**config.mk**
```make
export PLATFORM = ihp-sg13g2
export DESIGN_NAME = mips_mc_controller
export DESIGN_NICKNAME = d
export VERILOG_FILES = /design/src/rtl/mips_mc_controller.sv
export SDC_FILE = /design/constraint.sdc
export NUM_CORES = 1
export LEC_CHECK = 0
export BUFFER_PORTS_ARGS = -buffer_cell sg13g2_buf_1
export CORE_UTILIZATION = 40
export CTS_BUF_LIST = sg13g2_buf_4
export CTS_CLUSTER_SIZE = 7
export DETAILED_ROUTE_END_ITERATION = 10
export GPL_ROUTABILITY_DRIVEN = 0
export SYNTH_ARGS = -nofsm -noshare
export SYNTH_HDL_FRONTEND = slang
export SYNTH_SLANG_ARGS = --single-unit
export TNS_END_PERCENT = 10
```
**constraint.sdc**
```tcl
create_clock -name clk -period 2 [get_ports clk]
set_clock_uncertainty 0.15 [all_clocks]
set_input_delay 0.3 -clock clk [delete_from_list [all_inputs] [get_ports clk]]
set_output_delay 0.3 -clock clk [all_outputs]
set_load 0.05 [all_outputs]
```
**src/rtl/mips_mc_controller.sv**
```systemverilog
// Multicycle MIPS control FSM: sequences fetch/decode/execute/memory/writeback,
// drives the datapath strobes and the ALU operation code, and raises traps.
module mips_mc_controller #(
  parameter int selBits = 4
) (
  input  logic               clk,
  input  logic               rst,
  input  logic [5:0]         opcode,
  input  logic [5:0]         funct,
  input  logic               zero,
  input  logic               ovf,
  output logic               iord,
  output logic               mem_write,
  output logic               ir_write,
  output logic               reg_write,
  output logic               reg_dst,
  output logic               mem_to_reg,
  output logic               alu_src_a,
  output logic [1:0]         alu_src_b,
  output logic               ext_op,
  output logic [1:0]         pc_src,
  output logic               pc_en,
  output logic [selBits-1:0] alu_sel,
  output logic               exc,
  output logic [1:0]         exc_cause
);

  typedef enum logic [3:0] {
    S_FETCH, S_DECODE, S_MEMADR, S_MEMRD, S_MEMWB, S_MEMWR,
    S_EXEC, S_RWB, S_IEXEC, S_IWB, S_BRANCH, S_JUMP, S_EXC
  } state_t;

  localparam logic [3:0] ALU_ADD  = 4'd0,  ALU_SUB  = 4'd1,  ALU_SLL = 4'd2,
                         ALU_SRL  = 4'd3,  ALU_SLLV = 4'd4,  ALU_SRLV = 4'd5,
                         ALU_SRA  = 4'd6,  ALU_AND  = 4'd7,  ALU_OR  = 4'd8,
                         ALU_XOR  = 4'd9,  ALU_SRAV = 4'd11;

  state_t     state_reg, state_next;
  logic [1:0] exc_cause_reg, cause_next;
  logic [3:0] r_alu, i_alu, alu_code;
  logic       funct_ok, trap_r, trap_i;
  logic       mem_write_s, ir_write_s, reg_write_s, pc_en_s, exc_s;

  always_comb begin
    funct_ok = 1'b1;
    r_alu    = ALU_ADD;
    case (funct)
      6'h20, 6'h21: r_alu = ALU_ADD;
      6'h22, 6'h23: r_alu = ALU_SUB;
      6'h24:        r_alu = ALU_AND;
      6'h25:        r_alu = ALU_OR;
      6'h26:        r_alu = ALU_XOR;
      6'h00:        r_alu = ALU_SLL;
      6'h02:        r_alu = ALU_SRL;
      6'h03:        r_alu = ALU_SRA;
      6'h04:        r_alu = ALU_SLLV;
      6'h06:        r_alu = ALU_SRLV;
      6'h07:        r_alu = ALU_SRAV;
      default:      funct_ok = 1'b0;
    endcase
    case (opcode)
      6'h0C:   i_alu = ALU_AND;
      6'h0D:   i_alu = ALU_OR;
      6'h0E:   i_alu = ALU_XOR;
      default: i_alu = ALU_ADD;
    endcase
    // Only the signed forms trap; addu/subu ignore the overflow flag.
    trap_r = ovf && (funct == 6'h20 || funct == 6'h22);
    trap_i = ovf && (opcode == 6'h08);
  end

  always_comb begin
    state_next = S_FETCH;
    case (state_reg)
      S_FETCH:  state_next = S_DECODE;
      S_DECODE: begin
        case (opcode)
          6'h23, 6'h2B:             state_next = S_MEMADR;
          6'h00:                    state_next = funct_ok ? S_EXEC : S_EXC;
          6'h04, 6'h05:             state_next = S_BRANCH;
          6'h08, 6'h0C, 6'h0D, 6'h0E: state_next = S_IEXEC;
          6'h02:                    state_next = S_JUMP;
          default:                  state_next = S_EXC;
        endcase
      end
      S_MEMADR: state_next = (opcode == 6'h2B) ? S_MEMWR : S_MEMRD;
      S_MEMRD:  state_next = S_MEMWB;
      S_EXEC:   state_next = trap_r ? S_EXC : S_RWB;
      S_IEXEC:  state_next = trap_i ? S_EXC : S_IWB;
      default:  state_next = S_FETCH;
    endcase
    // Exceptions entered from DECODE are illegal opcodes/functs; the rest are overflow.
    cause_next = (state_reg == S_DECODE) ? 2'b10 : 2'b01;
  end

  always_ff @(posedge clk) begin
    if (rst) begin
      state_reg     <= S_FETCH;
      exc_cause_reg <= 2'b00;
    end else begin
      state_reg <= state_next;
      if (state_next == S_EXC)
        exc_cause_reg <= cause_next;
    end
  end

  always_comb begin
    iord        = 1'b0;
    mem_write_s = 1'b0;
    ir_write_s  = 1'b0;
    reg_write_s = 1'b0;
    reg_dst     = 1'b0;
    mem_to_reg  = 1'b0;
    alu_src_a   = 1'b0;
    alu_src_b   = 2'b00;
    ext_op      = 1'b0;
    pc_src      = 2'b00;
    pc_en_s     = 1'b0;
    exc_s       = 1'b0;
    alu_code    = ALU_ADD;
    case (state_reg)
      S_FETCH:  begin ir_write_s = 1'b1; alu_src_b = 2'b01; pc_en_s = 1'b1; end
      S_DECODE: alu_src_b = 2'b11;
      S_MEMADR: begin alu_src_a = 1'b1; alu_src_b = 2'b10; end
      S_MEMRD:  iord = 1'b1;
      S_MEMWB:  begin reg_write_s = 1'b1; mem_to_reg = 1'b1; end
      S_MEMWR:  begin iord = 1'b1; mem_write_s = 1'b1; end
      S_EXEC:   begin alu_src_a = 1'b1; alu_code = r_alu; end
      S_RWB:    begin reg_write_s = 1'b1; reg_dst = 1'b1; end
      S_IEXEC:  begin
        alu_src_a = 1'b1;
        alu_src_b = 2'b10;
        ext_op    = (opcode != 6'h08);
        alu_code  = i_alu;
      end
      S_IWB:    reg_write_s = 1'b1;
      S_BRANCH: begin
        alu_src_a = 1'b1;
        alu_code  = ALU_SUB;
        pc_src    = 2'b01;
        pc_en_s   = (opcode == 6'h05) ? ~zero : zero;
      end
      S_JUMP:   begin pc_src = 2'b10; pc_en_s = 1'b1; end
      S_EXC:    begin pc_src = 2'b11; pc_en_s = 1'b1; exc_s = 1'b1; end
      default:  ;
    endcase
  end

  assign mem_write = mem_write_s & ~rst;
  assign ir_write  = ir_write_s  & ~rst;
  assign reg_write = reg_write_s & ~rst;
  assign pc_en     = pc_en_s     & ~rst;
  assign exc       = exc_s       & ~rst;
  assign alu_sel   = selBits'(alu_code);
  assign exc_cause = exc_cause_reg;

endmodule
```
## Word level (Yosys, flattened, before mapping)

Index checks and enable logic that the tools add are counted.

- Register bits after elaboration: 6
- Bits of input ports: 16
- Output and inout port bits: 20
- Logic and storage cells: 84

- Equality and inequality tests: 35
- Mux-type cells: 24
- Bitwise gates (word level): 7
- Reduce and logical (&&, ||, !) cells: 16

Operator list:

| operator | count |
|---|---|
| $eq A6 B6 Y1 const B | 9 |
| $pmux W4 S10 | 1 |
| $eq A6 B3 Y1 const B | 5 |
| $eq A4 B4 Y1 const B | 6 |
| $eq A6 B4 Y1 const B | 4 |
| $pmux W4 S3 | 2 |
| $pmux W4 S6 | 1 |
| $pmux W4 S5 | 1 |
| $eq A6 B2 Y1 const B | 3 |
| $eq A4 B3 Y1 const B | 4 |
| $reduce_or A13 Y1 | 1 |
| $logic_not A6 Y1 | 2 |
| $pmux W2 S3 | 2 |
| $mux W1 | 11 |
| $reduce_or A2 Y1 | 5 |
| $eq A4 B2 Y1 const B | 2 |
| $mux W4 | 2 |
| $reduce_or A4 Y1 | 2 |
| $mux W3 | 2 |
| $ne A6 B4 Y1 const B | 1 |
| $reduce_or A3 Y1 | 2 |
| $and A1 B1 Y1 | 5 |
| $eq A4 B1 Y1 const B | 1 |
| $logic_not A4 Y1 | 1 |
| other kinds (5) | 7 |

## Depth between registers and ports, before layout

- Word-level depth: 7
- Mapped depth: 7
- Gate-level depth less buffers: 6

## Worst setup path before layout

OpenSTA, ideal clock, no wires.

- Kind: input to output
- Start: input port opcode[1]
- End: output port pc_en
- Arrival time: 1.158 ns
- Data required time: 1.550 ns
- Path slack: 0.392 ns
- Stages on the path: 7
- Buffers on the path: 1
- Cells stage by stage: buf_8 > nor2b_1 > nand4_1 > xor2_1 > a21oi_1 > nand2_1 > a21oi_1

- Longest elaborated chain between the ends: 4

RTL lines:

| what | RTL line | RTL |
|---|---|---|
| start, declared | 8 | `input logic [5:0] opcode,` |
| $eq A6 B3 Y1 | 141 | `pc_en_s = (opcode == 6'h05) ? ~zero : zero;` |
| $mux W1 | 141 |  |
| $pmux W1 S2 | 121 | `case (state_reg)` |
| $and A1 B1 Y1 | 152 | `assign pc_en = pc_en_s & ~rst;` |
| end, declared | 22 | `output logic pc_en,` |

Every way passes these cells.

## Final worst setup path

- Start: register state_reg[3]
- End: output port alu_sel[0]

- Longest elaborated chain between the ends: 2
- Elaborated cells between the ends (all ways): 4
- Classes of those cells: eq/ne (3); mux (1)

RTL lines:

| what | RTL line | RTL |
|---|---|---|
| start, declared | 38 | `state_t state_reg, state_next;` |
| start signal, assigned | 101 | `state_reg <= state_next;` |
| $eq A4 B4 Y1 or $eq A4 B3 Y1 (tied branches) | 121 |  |
| $pmux W4 S3 (*) | 121 |  |
| end, declared | 23 | `output logic [selBits-1:0] alu_sel,` |

Mark *: on every way between the ends. The rest lies on a longest branch, timed or not.

==> results.toml <==
[min_path]
hold_path.class = "register to register"

[logic_synthesis]
ys_seq_elements = 6
synth_top_cell_by_area = "dfrbpq_1"
synth_comb_area_leader = "simple AND/OR/NAND/NOR gates"
yosysSeqAreaShare = 0.177
syn_area_sq_mm = 0.00166
yosys.area_share.simple = 0.451
synth_compound_area_frac = 0.181
post_synth_mux_area_share = 0.0437
syn_avg_cell_area_sq_um = 11.5
synth-xor-area-share = 0.0349
synth_area_leaders = "dfrbpq_1 (18%), nor2_1 (9.6%), a21oi_1 (6.0%)"
yosys_warnings = 1
synth_top_area_share = 0.177
yosysUniqueCellTypes = 30
synth_cells = 144

[sta]
setup_viol = 0
fin_crit_ns = 1.79
max_slew_margin = 0.908
slew_violations = 0
whs_ns = 0.236
hold_viol = 0
tns_ns = 0
fanout_violations = 0
rsz0062_at_grt = "false"
worstMarginPinSlew_ns = 0.231
worst_slack_ns = 0.208
max_clock_freq_mhz = 558
fin_crit_sh = 0.896

[global_routing]
grt_max_degree = 9
grt.overflow.total = 0
antenna_found_initial = 0
grt_pass1_vias = 1073
grt_usage = 0.0549
grt_pass1_wl_mm = 6.05

[pwr]
peakVddDrop_mv = 2.86
powerDensity_mw_per_mm2 = 311
cellLeakagePower_nw = 123

[drt]
drc = 0
detail-route-antenna-nets = 0
wl_mm = 3.79
viasPerCell = 5.87
num_vias = 1092
drt_iter0_drc = 77
routedWlPerCell_um = 20.3
firstDrtPassIters = 4

[floorplan]
io_pins = 36
rows = 16
nWellTaps = 0
die_h_um = 99.5
initial_core_util = 0.430
fp.coreArea_sq_mm = 0.00386
die-width_um = 99.5
die_area_sq_mm = 0.00989

[placement]
io_buffers = 35
dpl_worst_slack_ns = 0.208
dpl.hpwl_mm = 3.22

[cells_and_area]
layout_commonest_cell = "buf_1"
largest_reg_flops = 4
finalNetCount = 204
n_antenna_cell = 0
syn_to_final_growth_pct = 14.8
drive_gt1_frac = 0.0699
mostFrequentLayoutCells = "buf_1 (41), nor2_1 (22), nand2_1 (12), o21ai_1 (11), a21oi_1 (11)"
final_core_util = 0.494

[clock_network]
cts-hold-fix-buffers = 0
numCtsBuffers = 3
path_clk_slew_ns = 0.03
postCtsSetupRepairBufs = 0
clockBufferDepth = 2
cts_tree = "built"
ctsHtreeMaxLevel = 1
cts_sinks = 6
cts-root-buf = "buf_4"
cts_resized = 0
clk_latency_ns = 0.16

[critical_path]
crit_slowest_cell = "buf_1"
cp_max_fo = 5
max_stage_delay_ns = 0.23
critPathLaunchType = "register"
path_class = "register to primary output"
endpoint_kind = "primary output"
arrival_ns = 1.34
crit_chain = "nor2b_1 > nand2_1 > inv_1 > and3_1 > a21oi_1 > o21ai_1 > buf_1"
worstPathRequired_ns = 1.55
timing.reg2reg.setup_slack_ns = 0.57

[job]
cap_violations = 0

[outcome]
run_status = "finished clean"
==> cell usage after synthesis <==
master and number:
nor2b_2 2, xor2_1 3, nor2b_1 6, buf_1 1
nor3_2 1, and3_1 3, nand2b_2 1, o21ai_1 11
nor2_1 22, nand2_1 12, inv_1 9, or2_2 1
nand4_1 4, nand3_1 4, and2_1 3, nor2_2 5
nor4_1 2, tiehi 1, buf_8 4, nand2b_1 9
buf_4 2, xnor2_1 1, nor3_1 7, and4_1 1
a221oi_1 3, dfrbpq_1 6, a21o_1 2, mux2_1 4
a21oi_1 11, a22oi_1 3
==> metrics by stage <==
| step | total power (W) | cells | area, sq um |
|---|---|---|---|
| after floorplan | 0.000466 | 149 | 1700 |
| after global placement | 0.000510 | 183 | 1870 |
| after detailed placement | 0.000513 | 183 | 1870 |
| after CTS | 0.000598 | 186 | 1910 |
| after global routing | 0.000633 | 186 | 1910 |
| final | 0.000594 | 186 | 1910 |
==> cells by family (layout without fill, tap and decap cells) <==
group,count (synthesis),in the layout
XOR/XNOR,4,4
flip-flops,6,6
AO/OA/AOI/OAI,30,30
buffers and inverters,16,53
multiplexers,4,4
AND/OR/NAND/NOR,83,83
other,1,6
==> final timing paths <==
| kind | from | end | depth (start not counted) |
|---|---|---|---|
| max | state_reg[3]$_SDFF_PP0_ | alu_sel[0] | 7 |
| min | exc_cause[0]$_SDFFE_PP0P_ | exc_cause[0]$_SDFFE_PP0P_ | 2 |
| max reg2reg | state_reg[0]$_SDFF_PP0_ | exc_cause[1]$_SDFFE_PP0P_ | 7 |
| min reg2reg | exc_cause[0]$_SDFFE_PP0P_ | exc_cause[0]$_SDFFE_PP0P_ | 2 |
==> power by group <==
part	internal [W]	switching (W)
sequential	0.000189	0.0000131
combinational	0.0000978	0.000212
clock	0.0000545	0.0000270
total	0.000342	0.000252
==> cell type report <==
cell class | count | area, sq um
Timing Repair Buffer | 41 | 298
Inverter | 9 | 49.0
Fill cell | 268 | 1950
Sequential cell | 6 | 294
Multi-Input combinational cell | 121 | 1180
Clock buffer | 3 | 43.5
Tie cell | 6 | 43.5
==> layer usage <==
layer | global-route usage | wire length, um
Metal2 | 0.134 | 1860
Metal3 | 0.0904 | 1850
Metal4 | 0 | 69
Metal5 | 0 | 0
==> worst max-delay path, delay by kind of cell (launching register included) <==
kind / cells / cell delay [ns]
simple gates: 3 / 0.49
buf+inv: 2 / 0.31
flops: 1 / 0.22
compound gates: 2 / 0.15
Power figures use the tool's default switching activity.
